## config.mk

```make
export PLATFORM = ihp-sg13g2
export DESIGN_NAME = coin_dispenser
export DESIGN_NICKNAME = d
export VERILOG_FILES = /design/src/rtl/coin_pkg.sv /design/src/rtl/coin_select.sv /design/src/rtl/coin_dispenser.sv
export SDC_FILE = /design/constraint.sdc
export NUM_CORES = 1
export LEC_CHECK = 0
export BUFFER_PORTS_ARGS = -buffer_cell sg13g2_buf_4
export CORE_MARGIN = 24
export CORE_UTILIZATION = 55
export DETAILED_ROUTE_END_ITERATION = 12
export PLACE_DENSITY = 0.81
export REMOVE_ABC_BUFFERS = 1
export SLEW_MARGIN = 15
export SYNTH_ARGS = -nofsm -noshare
export SYNTH_HDL_FRONTEND = slang
export SYNTH_SLANG_ARGS = --single-unit
```

## constraint.sdc

```tcl
create_clock -name clk -period 1.4 [get_ports clk]
set_clock_uncertainty 0.1 [all_clocks]
set_input_delay 0.21 -clock clk [delete_from_list [all_inputs] [get_ports clk]]
set_output_delay 0.21 -clock clk [all_outputs]
set_load 0.1 [all_outputs]
```

## src/rtl/coin_pkg.sv

```systemverilog
// Shared types and coin index constants for the change dispenser slice.
package coin_pkg;

    typedef enum logic [2:0] {
        IDLE,
        SELECT,
        PULSE,
        GAP,
        DONE
    } state_t;

    localparam int unsigned COIN_Q = 2;
    localparam int unsigned COIN_D = 1;
    localparam int unsigned COIN_N = 0;

endpackage

```

## src/rtl/coin_select.sv

```systemverilog
// Greedy coin picker: largest denomination that fits the remainder and is in stock.
module coin_select
    import coin_pkg::*;
#(
    parameter int unsigned MONEY_W = 8,
    parameter int unsigned CNT_W   = 4,
    parameter int unsigned DENOM_Q = 25,
    parameter int unsigned DENOM_D = 10,
    parameter int unsigned DENOM_N = 5
) (
    input  logic [MONEY_W-1:0] remaining,
    input  logic [CNT_W-1:0]   inv_q,
    input  logic [CNT_W-1:0]   inv_d,
    input  logic [CNT_W-1:0]   inv_n,
    output logic [2:0]         pick,
    output logic               none
);

    always_comb begin
        pick = '0;
        if (remaining >= MONEY_W'(DENOM_Q) && inv_q != '0) begin
            pick[COIN_Q] = 1'b1;
        end else if (remaining >= MONEY_W'(DENOM_D) && inv_d != '0) begin
            pick[COIN_D] = 1'b1;
        end else if (remaining >= MONEY_W'(DENOM_N) && inv_n != '0) begin
            pick[COIN_N] = 1'b1;
        end
        none = (pick == '0);
    end

endmodule

```

## src/rtl/coin_dispenser.sv

```systemverilog
// Change dispenser: pays a requested amount one coin per pulse, largest first,
// with a cooldown after each pulse; reports coins paid and any shortfall.
module coin_dispenser
    import coin_pkg::*;
#(
    parameter int unsigned MONEY_W    = 8,
    parameter int unsigned CNT_W      = 4,
    parameter int unsigned DENOM_Q    = 25,
    parameter int unsigned DENOM_D    = 10,
    parameter int unsigned DENOM_N    = 5,
    parameter int unsigned GAP_CYCLES = 2
) (
    input  logic               clk,
    input  logic               reset,
    input  logic               req_valid,
    input  logic [MONEY_W-1:0] req_amount,
    output logic               req_ready,
    input  logic               load_en,
    input  logic [CNT_W-1:0]   load_q,
    input  logic [CNT_W-1:0]   load_d,
    input  logic [CNT_W-1:0]   load_n,
    output logic [2:0]         coin_pulse,
    output logic               done,
    output logic [MONEY_W-1:0] short_amt,
    output logic [CNT_W-1:0]   Q,
    output logic [CNT_W-1:0]   D,
    output logic [CNT_W-1:0]   N,
    output logic [CNT_W-1:0]   inv_q,
    output logic [CNT_W-1:0]   inv_d,
    output logic [CNT_W-1:0]   inv_n
);

    localparam int unsigned GAP_W = (GAP_CYCLES > 1) ? $clog2(GAP_CYCLES) : 1;
    localparam logic [GAP_W-1:0] GAP_LAST = GAP_W'((GAP_CYCLES > 0) ? GAP_CYCLES - 1 : 0);

    state_t             state_q, state_d;
    logic [MONEY_W-1:0] rem_q, rem_d;
    logic [MONEY_W-1:0] short_q, short_d;
    logic [2:0]         pick_q, pick_d;
    logic [GAP_W-1:0]   gap_q, gap_d;
    logic [CNT_W-1:0]   paidq_q, paidq_d, paidd_q, paidd_d, paidn_q, paidn_d;
    logic [CNT_W-1:0]   invq_q, invq_d, invd_q, invd_d, invn_q, invn_d;

    logic [2:0] sel_pick;
    logic       sel_none;

    coin_select #(
        .MONEY_W (MONEY_W),
        .CNT_W   (CNT_W),
        .DENOM_Q (DENOM_Q),
        .DENOM_D (DENOM_D),
        .DENOM_N (DENOM_N)
    ) u_select (
        .remaining (rem_q),
        .inv_q     (invq_q),
        .inv_d     (invd_q),
        .inv_n     (invn_q),
        .pick      (sel_pick),
        .none      (sel_none)
    );

    always_ff @(posedge clk or negedge reset) begin
        if (!reset) begin
            state_q <= IDLE;
            rem_q   <= '0;
            short_q <= '0;
            pick_q  <= '0;
            gap_q   <= '0;
            paidq_q <= '0;
            paidd_q <= '0;
            paidn_q <= '0;
            invq_q  <= '0;
            invd_q  <= '0;
            invn_q  <= '0;
        end else begin
            state_q <= state_d;
            rem_q   <= rem_d;
            short_q <= short_d;
            pick_q  <= pick_d;
            gap_q   <= gap_d;
            paidq_q <= paidq_d;
            paidd_q <= paidd_d;
            paidn_q <= paidn_d;
            invq_q  <= invq_d;
            invd_q  <= invd_d;
            invn_q  <= invn_d;
        end
    end

    always_comb begin
        state_d = state_q;
        rem_d   = rem_q;
        short_d = short_q;
        pick_d  = pick_q;
        gap_d   = gap_q;
        paidq_d = paidq_q;
        paidd_d = paidd_q;
        paidn_d = paidn_q;
        invq_d  = invq_q;
        invd_d  = invd_q;
        invn_d  = invn_q;

        case (state_q)
            IDLE: begin
                if (load_en) begin
                    invq_d = load_q;
                    invd_d = load_d;
                    invn_d = load_n;
                end
                if (req_valid) begin
                    rem_d   = req_amount;
                    paidq_d = '0;
                    paidd_d = '0;
                    paidn_d = '0;
                    state_d = SELECT;
                end
            end
            SELECT: begin
                // short_amt is captured here so it is already valid in the DONE cycle
                if (rem_q == '0 || sel_none) begin
                    short_d = rem_q;
                    state_d = DONE;
                end else begin
                    pick_d  = sel_pick;
                    state_d = PULSE;
                end
            end
            PULSE: begin
                if (pick_q[COIN_Q]) begin
                    invq_d  = invq_q - CNT_W'(1);
                    paidq_d = paidq_q + CNT_W'(1);
                    rem_d   = rem_q - MONEY_W'(DENOM_Q);
                end else if (pick_q[COIN_D]) begin
                    invd_d  = invd_q - CNT_W'(1);
                    paidd_d = paidd_q + CNT_W'(1);
                    rem_d   = rem_q - MONEY_W'(DENOM_D);
                end else begin
                    invn_d  = invn_q - CNT_W'(1);
                    paidn_d = paidn_q + CNT_W'(1);
                    rem_d   = rem_q - MONEY_W'(DENOM_N);
                end
                gap_d   = '0;
                state_d = (GAP_CYCLES == 0) ? SELECT : GAP;
            end
            GAP: begin
                if (gap_q == GAP_LAST) begin
                    state_d = SELECT;
                end else begin
                    gap_d = gap_q + GAP_W'(1);
                end
            end
            DONE: begin
                state_d = IDLE;
            end
            default: begin
                state_d = IDLE;
            end
        endcase
    end

    assign req_ready  = (state_q == IDLE);
    assign done       = (state_q == DONE);
    assign coin_pulse = (state_q == PULSE) ? pick_q : '0;
    assign short_amt  = short_q;
    assign Q          = paidq_q;
    assign D          = paidd_q;
    assign N          = paidn_q;
    assign inv_q      = invq_q;
    assign inv_d      = invd_q;
    assign inv_n      = invn_q;

endmodule

```

==> results.yml, run 1 <==
clock_network:
  cts-root-buf: "buf_4"
  cts.sinks: 47
  clk_path_buf_depth: 2
  insertion_delay_ns: 0.24
  cts.reportedPaths.clkPinSlew_ns: 0.05
  htree_num_levels: 3
  cts_tree: "done"
  cts_made_buffers: 9
floorplan:
  initial_utilization: 0.575
  dieHeight_um: 143
  die_area_um2: 20300
  tapCellCount: 0
  core-area_um2: 8530
  fp.dieW_um: 143
  io_pins: 61
  fp-row-count: 24
logic_synthesis:
  synth_top_flop_cell: "dfrbpq_1"
  synth_area_um2: 4910
  synth_seq_cells: 47
  netlist_instances: 318
  syn_area_per_cell_um2: 15.4
  yosysWarnings: 1
  yosysUniqueCellTypes: 29
  ys_seq_area_frac: 0.469
sta:
  timing.fmax_ghz: 0.722
  tightest_slew_ns: 0.298
  rsz0062_at_grt: "true"
  finalCritPeriodShare: 0.990
  drv_slew: 0
  timing.hold.ws_ns: 0.0346
  layout_min_cycle_time_ns: 1.39
  setup_viol: 0
  drv_fanout: 0
  hold_viol: 0
  max_slew_margin: 0.881
global_route:
  antenna_found_initial: 0
  gr-max-usage-layer: "Metal2"
  grt_use_total: 0.0757
  metal2_usage: 0.204
  grt_overflow: 0
  grt_pass1_vias: 2635
  grt_start_max_net_pins: 9
  metal3_usage: 0.110
  grt_pass1_wl_mm: 17.1
  grt_use_metal4: 0
power:
  p_int_w: 0.00410
  leakage_nw: 183
  power.switching_w: 0.00326
  combPwrFrac: 0.529
  clock_power_share: 0.073
  pwr-share-seq: 0.398
  ir_worst_vdd_mv: 13.6
  p_per_area_nw_per_um2: 1170
  switching_share: 0.443
  finalPower_w: 0.00735
placement:
  portBuffers: 60
  dp_cells: 411
  hpwl_mm: 9.02
  gp_congestion: 0.474
routing:
  wl_metal3_mm: 4.57
  wl_per_cell_um: 26.4
  routedLengthmetal2_mm: 6.19
  routed_wl_mm: 11.2
  post_drt_via_cell_ratio: 6.38
  routed-wl-metal4_um: 440
  drt_pre_antenna_iters: 4
  ant_nets: 0
  drt-initial-drc-count: 222
  route.vias.total: 2712
  drc: 0
critical_path:
  rr_worst_depth: 6
  path_buf_inv: 1
  end_kind: "flop"
  path_common_cell: "o21ai_1"
  worstPathArrival_ns: 1.38
  critPathLaunchType: "flop"
  crit_fanout: 4
  crit_chain: "o21ai_1 > buf_1 > a22oi_1 > o21ai_1 > mux2_1 > a221oi_1"
  cp_num_cells: 6
  cp_slowest_cell: "o21ai_1"
  cpPeakStageDelay_ns: 0.22
  critPathKind: "reg2reg"
  worstPathRequired_ns: 1.40
  critPathTopFamily: "compound AO/OA/AOI/OAI gates"
final_layout:
  finish.utilization: 0.735
  nets: 450
  fin_cells: 425
  drive_gt1_frac: 0.219
  syn_to_final_growth_pct: 27.7
  n_antenna_cell: 0
status:
  status: "completed"
min_path:
  whs_path_depth: 3
  hold_class: "in2reg"
job:
  max_cap_viol_count: 0
==> tightest hold or removal path: cells and delay by family <==
family / cells / cell delay, ns
buffers and inverters: 1 / 0.06
AO/OA/AOI/OAI: 1 / 0.04
AND/OR/NAND/NOR: 1 / 0.03
==> kinds of logic (layout without fill, tap and decap cells) <==
group / Yosys count / in the layout / share of synthesized area
flops: 47 / 47 / 0.469
buf+inv: 38 / 145 / 0.0532
compound gates: 97 / 97 / 0.202
xor+xnor: 5 / 5 / 0.0148
mux: 14 / 14 / 0.0517
simple gates: 117 / 117 / 0.209
==> what timing repair did <==
action | 4_1_cts | 5_1_grt
pin swaps | 0 | 4
endpoints found under the setup margin | 2 | 14
cloned | 0 | 0
hold buffers | 0 | 0
setup buffers | 0 | 4
gates resized for setup | 5 | 13
hold endpoints to repair | 0 | 0
==> state kept, by name (all words and copies together), names as in the netlist, 4 cells and up <==
name	cells
inv_d	4
D	4
Q	4
short_amt	8
inv_q	4
N	4
inv_n	4
rem_q	8
==> path summary, 6_finish.rpt <==
path                                from  slack, ns           end
max                             rem_q[1]       0.01      rem_q[5]
min                        req_amount[0]       0.03      rem_q[0]
max reg2reg                     rem_q[1]       0.01      rem_q[5]
min reg2reg                   state_q[2]       0.19    state_q[0]
max in group asynchronous          reset       0.71  short_amt[1]
min in group asynchronous          reset       0.08          N[3]
==> area by class of cell <==
| type | instances | area, um2 |
|---|---|---|
| Clock inverter | 1 | 5.44 |
| Timing Repair Buffer | 113 | 1330 |
| Fill cell | 410 | 2260 |
| Sequential cell | 47 | 2310 |
| Multi-Input combinational cell | 233 | 2370 |
| Inverter | 22 | 122 |
| Clock buffer | 9 | 131 |
==> Yosys cell counts, drive strengths merged (5+ instances only) <==
cell type	number	area [um2]
a21o	12	152
a21oi	23	214
a221oi	7	102
a22oi	14	152
and2	5	45.4
buf	16	142
dfrbpq	47	2300
inv	22	120
mux2	14	254
nand2	23	167
nand2b	9	81.6
nand3	16	145
nand3b	5	63.5
nor2	24	174
nor2b	5	45.4
nor3	19	172
o21ai	41	372
==> cells in the final DEF, fill, tap and decap left out <==
cell	n
nand3b_1	5
buf_2	9
nand2b_1	9
a21oi_1	22
nor2_2	2
mux2_1	14
nor3_1	19
xnor2_1	1
o21ai_1	41
a21oi_2	1
nor2b_1	5
a22oi_1	14
and2_1	5
dfrbpq_2	4
buf_8	4
or2_1	2
inv_1	22
nand2_2	2
and4_1	1
dfrbpq_1	43
nand4_1	4
a21o_1	12
nor4_2	2
nor2_1	22
buf_1	41
nand3_1	16
or3_1	1
inv_2	1
buf_4	68
and3_1	1
xor2_1	4
nand2_1	21
a221oi_1	7
==> metal layers <==
layer | share of wire | vias to the layer above
Metal1 | - | 1384
Metal2 | 0.55 | 1227
Metal3 | 0.41 | 101
Metal4 | 0.039 | 0
Metal5 | 0 | -
==> per-stage QoR <==
step	setup slack (ns)	TNS (ns)	cell area, um2
after floorplan	-0.574	-5.63	4770
after global placement	0.0598	0	6030
after detailed placement	0.0512	0	6030
after CTS	0.0172	0	6190
after global routing	-0.0513	-0.0547	6270
final	0.0141	0	6270
==> power groups by stage <==
stage | combinational [W] | sequential (W) | clock [W]
floorplan | 0.00141 | 0.00406 | 0
global placement | 0.00371 | 0.00291 | 0
detailed placement | 0.00378 | 0.00293 | 0
CTS | 0.00381 | 0.00291 | 0.000546
global route | 0.00415 | 0.00298 | 0.000607
finish | 0.00389 | 0.00293 | 0.000537
No activity file was read; power rests on OpenSTA's default activity.
==> inputs of run 2 (changes only) <==
- CORE_MARGIN: 24 -> 20
- CTS_CLUSTER_DIAMETER: default -> 40
==> results.yml, run 2 (synthesis results as in run 1) <==
sta:
  finalCritPeriodShare: 0.956
  postLayoutSetupSlackWorst_ns: 0.0610
  timing.fmax_ghz: 0.747
  tightest_slew_ns: 0.324
  finalSetupTns_ns: 0
  max_slew_margin: 0.871
  setup_viol: 0
  drv_fanout: 0
  timing.hold.ws_ns: 0.0553
  drv_slew: 0
  hold_viol: 0
  layout_min_cycle_time_ns: 1.34
floorplan:
  io_pins: 61
  dieHeight_um: 135
  tapCellCount: 0
  fp.dieW_um: 135
  fp-row-count: 24
  core-area_um2: 8530
  die_area_um2: 18100
  initial_utilization: 0.575
power:
  leakage_nw: 185
  finalPower_w: 0.00732
  ir_worst_vdd_mv: 25.4
  p_per_area_nw_per_um2: 1160
final_layout:
  nets: 456
  syn_to_final_growth_pct: 28.0
  final_common_cell: "buf_4"
  ff_latch_area_um2: 2310
  multi_input_area_um2: 2370
  finish.utilization: 0.736
  n_antenna_cell: 0
  fillers: 396
  mostFrequentLayoutCells: "buf_4, buf_1, dfrbpq_1, o21ai_1"
  drive_gt1_frac: 0.200
routing:
  post_drt_via_cell_ratio: 6.15
  route.vias.total: 2652
  ant_nets: 0
  drt_pre_antenna_iters: 4
  wl_per_cell_um: 24.5
  drc: 0
  routed_wl_mm: 10.6
  routed-wl-metal4_um: 535
  drt-initial-drc-count: 185
  wl_metal3_mm: 4.38
  routedLengthmetal2_mm: 5.64
critical_path:
  critPathLaunchType: "flop"
  end_kind: "flop"
  critPathKind: "reg2reg"
  path_buf_inv: 2
  cpPeakStageDelay_ns: 0.22
  cp_slowest_cell: "dfrbpq_1"
  worstPathArrival_ns: 1.33
  crit_chain: "o21ai_1 > buf_1 > buf_1 > nor2b_1 > nor3_1 > mux2_1 > a221oi_1"
  worstPathRequired_ns: 1.39
  path_common_cell: "buf_1"
  critPathTopFamily: "compound AO/OA/AOI/OAI gates"
  crit_fanout: 5
global_route:
  grt_use_total: 0.0799
  grt_overflow: 0
  antenna_found_initial: 0
  grt_start_max_net_pins: 9
  grt_pass1_wl_mm: 16.4
  grt_pass1_vias: 2680
placement:
  portBuffers: 60
  hpwl_mm: 8.34
  gp_congestion: 0.491
  dp_slack_ns: 0.0350
clock_network:
  cts_made_buffers: 9
  cts-root-buf: "buf_4"
  cts.sinks: 47
  cts_tree: "done"
  cts.reportedPaths.clkPinSlew_ns: 0.05
  clk_path_buf_depth: 2
  ctsHoldBuffers: 0
  htree_num_levels: 3
  insertion_delay_ns: 0.23
job:
  max_cap_viol_count: 0
status:
  status: "completed"
min_path:
  hold_class: "in2reg"
==> run 2: changes by cell type in the layout (fill, tap and decap cells not counted), sizes merged <==
| cell | delta |
|---|---|
| buf | +6 |
==> run 2: stage by stage <==
| step | std cells | area, um2 |
|---|---|---|
| 2_1_floorplan | 302 | 4770 |
| 3_3_place_gp | 413 | 6020 |
| 3_5_place_dp | 413 | 6020 |
| 4_1_cts | 423 | 6180 |
| 5_1_grt | 431 | 6290 |
| 6_report | 431 | 6290 |
==> run 2: cell type report <==
class	count	share of cell area
multi-input cells	233	0.377
flip-flops and latches	47	0.367
repair buffers	119	0.215
clock buffers	9	0.0208
inverters	22	0.0193
clock inverters	1	0.000866
==> run 2: routing by layer <==
layer | part of all wire | vias up | GRT usage
Metal2 | 0.53 | 1176 | 0.210
Metal1 | - | 1393 | -
Metal5 | 0 | - | 0
Metal4 | 0.051 | 0 | 0
Metal3 | 0.41 | 83 | 0.121
==> run 2: power breakdown <==
group          internal (W)  switching, W
Sequential          0.00257      0.000340
Combinational       0.00129       0.00259
Clock              0.000239      0.000286
Total               0.00410       0.00322
==> run 2: worst paths after layout <==
| path | startpoint | to | slack [ns] | cells past startpoint |
|---|---|---|---|---|
| worst min-delay path | req_amount[0] | rem_q[0] | 0.06 | 3 |
| worst min register to register | state_q[2] | state_q[1] | 0.19 | 1 |
| worst max register to register | rem_q[1] | rem_q[3] | 0.06 | 7 |
| min in group asynchronous | reset | N[2] | 0.08 | 1 |
| max in group asynchronous | reset | D[2] | 0.70 | 3 |
| worst max-delay path | rem_q[1] | rem_q[3] | 0.06 | 7 |
==> run 2: timing repair <==
item	4_1_cts	5_1_grt
setup buffers	0	8
endpoints found under the setup margin	2	14
pin swaps	0	6
resized for setup	4	12
==> run 2: worst reg2reg max path: cells and delay by family, from the launching register on <==
family / cells / stage delay, ns
compound gates: 2 / 0.30
buf+inv: 2 / 0.21
flops: 1 / 0.22
mux: 1 / 0.20
simple gates: 2 / 0.18
==> inputs of run 3 (changes only) <==
--- a/config.mk
+++ b/config.mk
@@ -8,3 +8,2 @@
 export BUFFER_PORTS_ARGS = -buffer_cell sg13g2_buf_4
-export CORE_MARGIN = 20
 export CORE_UTILIZATION = 55
==> constraint.sdc (replaced) <==
create_clock -name clk -period 1.4 [get_ports clk]
set_clock_uncertainty 0.1 [all_clocks]
set_input_delay 0.14 -clock clk [delete_from_list [all_inputs] [get_ports clk]]
set_output_delay 0.14 -clock clk [all_outputs]
set_load 0.1 [all_outputs]
==> results.yml, run 3 (synthesis results as in run 1) <==
status:
  status: "completed"
power:
  pwr-share-seq: 0.398
  leakage_nw: 177
  power.switching_w: 0.00329
  clock_power_share: 0.072
  combPwrFrac: 0.530
  ir_worst_vdd_mv: 13.4
  finalPower_w: 0.00743
  p_int_w: 0.00414
  switching_share: 0.443
  p_per_area_nw_per_um2: 1160
final_layout:
  fillers: 406
  syn_to_final_growth_pct: 29.9
  design_area_um2: 6380
  final_common_cell: "buf_4"
  nets: 463
  n_antenna_cell: 0
  mostFrequentLayoutCells: "buf_4, buf_1, o21ai_1, dfrbpq_1, nand2_1"
  finish.utilization: 0.747
  drive_gt1_frac: 0.215
placement:
  gp_congestion: 0.474
  hpwl_mm: 8.52
  place_area_um2: 6030
  portBuffers: 60
sta:
  timing.hold.ws_ns: 0.0238
  finalCritPeriodShare: 0.995
  max_slew_margin: 0.879
  rsz0062_at_grt: "true"
  drv_fanout: 0
  setup_viol: 0
  hold_viol: 0
  tightest_slew_ns: 0.303
  timing.fmax_ghz: 0.718
  layout_min_cycle_time_ns: 1.39
  drv_slew: 0
critical_path:
  crit_fanout: 8
  critPathKind: "reg2reg"
  end_kind: "flop"
  regToRegEndpoint: "short_amt[7]"
  critPathLaunchType: "flop"
  r2r_setup_slack_ns: 0.007
  worstPathRequired_ns: 1.41
  rr_worst_depth: 7
  worstPathArrival_ns: 1.40
  rr_startpoint: "rem_q[0]"
routing:
  ant_nets: 0
  drt_pre_antenna_iters: 4
  wl_per_cell_um: 25.5
  route.vias.total: 2766
  drt-initial-drc-count: 265
  routedLengthmetal2_mm: 6.06
  routed_wl_mm: 11.2
  wl_metal3_mm: 4.65
  post_drt_via_cell_ratio: 6.32
  routed-wl-metal4_um: 468
  drc: 0
global_route:
  antenna_found_initial: 0
  grt_overflow: 0
  grt_pass1_vias: 2714
  grt_pass1_wl_mm: 16.9
  grt_use_total: 0.0900
  grt_start_max_net_pins: 9
floorplan:
  die_area_um2: 16800
  core-area_um2: 8530
  fp.dieW_um: 130
  tapCellCount: 0
  initial_utilization: 0.575
  fp-row-count: 24
  dieHeight_um: 130
  io_pins: 61
clock_network:
  cts.sinks: 47
  htree_num_levels: 3
  cts_made_buffers: 9
  clk_path_buf_depth: 2
  insertion_delay_ns: 0.23
  cts-root-buf: "buf_4"
  cts_tree: "done"
  cts.reportedPaths.clkPinSlew_ns: 0.05
min_path:
  min_to: "inv_d[1]"
  min_from: "load_d[1]"
  hold_class: "in2reg"
  whs_path_depth: 3
job:
  max_cap_viol_count: 0
==> run 3: changes by cell type in the layout (fill, tap and decap cells not counted), sizes merged <==
cell,change
buf,+4
dlygate4sd3,+3
==> run 3: how the worst max path moves through the flow <==
stage,from,to,slack (ns),depth (start not counted)
after floorplan,state_q[0],coin_pulse[0],-0.50,3
after global placement,rem_q[0],rem_q[5],0.13,5
after detailed placement,inv_d[1],short_amt[0],0.06,6
after CTS,state_q[0],coin_pulse[1],-0.004,5
after global routing,rem_q[0],short_amt[4],-0.09,7
final,rem_q[0],short_amt[7],0.007,7
==> run 3: area by class of cell <==
cell class | count | area, um2 | share of cell area
Timing Repair Buffer | 126 | 1440 | 0.226
Inverter | 22 | 122 | 0.0191
Clock inverter | 1 | 5.44 | 0.000853
Clock buffer | 9 | 131 | 0.0205
Multi-Input combinational cell | 233 | 2370 | 0.371
Sequential cell | 47 | 2320 | 0.363
==> run 3: timing repair <==
action | CTS | global route
gates resized for setup | 8 | 15
hold buffers | 3 | 0
endpoints found under the hold margin | 3 | 0
pin swaps | 1 | 11
endpoints found under the setup margin | 4 | 17
setup buffers | 0 | 10
==> run 3: power groups by stage <==
stage	clock network [W]	registers [W]	logic, W
6_report	0.000535	0.00296	0.00393
5_1_grt	0.000586	0.00301	0.00420
4_1_cts	0.000544	0.00292	0.00382
3_5_place_dp	0	0.00294	0.00376
3_3_place_gp	0	0.00291	0.00369
2_1_floorplan	0	0.00406	0.00141
==> run 3: critical path, cell delays in order, from the launching register on <==
cell	delay, ns
dfrbpq_2	0.21
o21ai_1	0.16
buf_1	0.12
nand3_1	0.13
a21oi_2	0.13
nand3_1	0.16
buf_8	0.14
mux2_1	0.13
==> run 3: metal layers <==
layer   up-vias  GRT usage  share of wire
Metal1     1406          -              -
Metal2     1262      0.234           0.54
Metal3       98      0.136           0.42
Metal4        0    0.00143          0.042
Metal5        -          0              0
==> run 3: metrics by stage <==
stage	TNS, ns	setup WS, ns	instances
after detailed placement	0	0.0605	415
after floorplan	-5.28	-0.504	302
final	0	0.00668	438
after CTS	-0.00445	-0.00445	428
after global placement	0	0.128	415
after global routing	-0.894	-0.0922	438
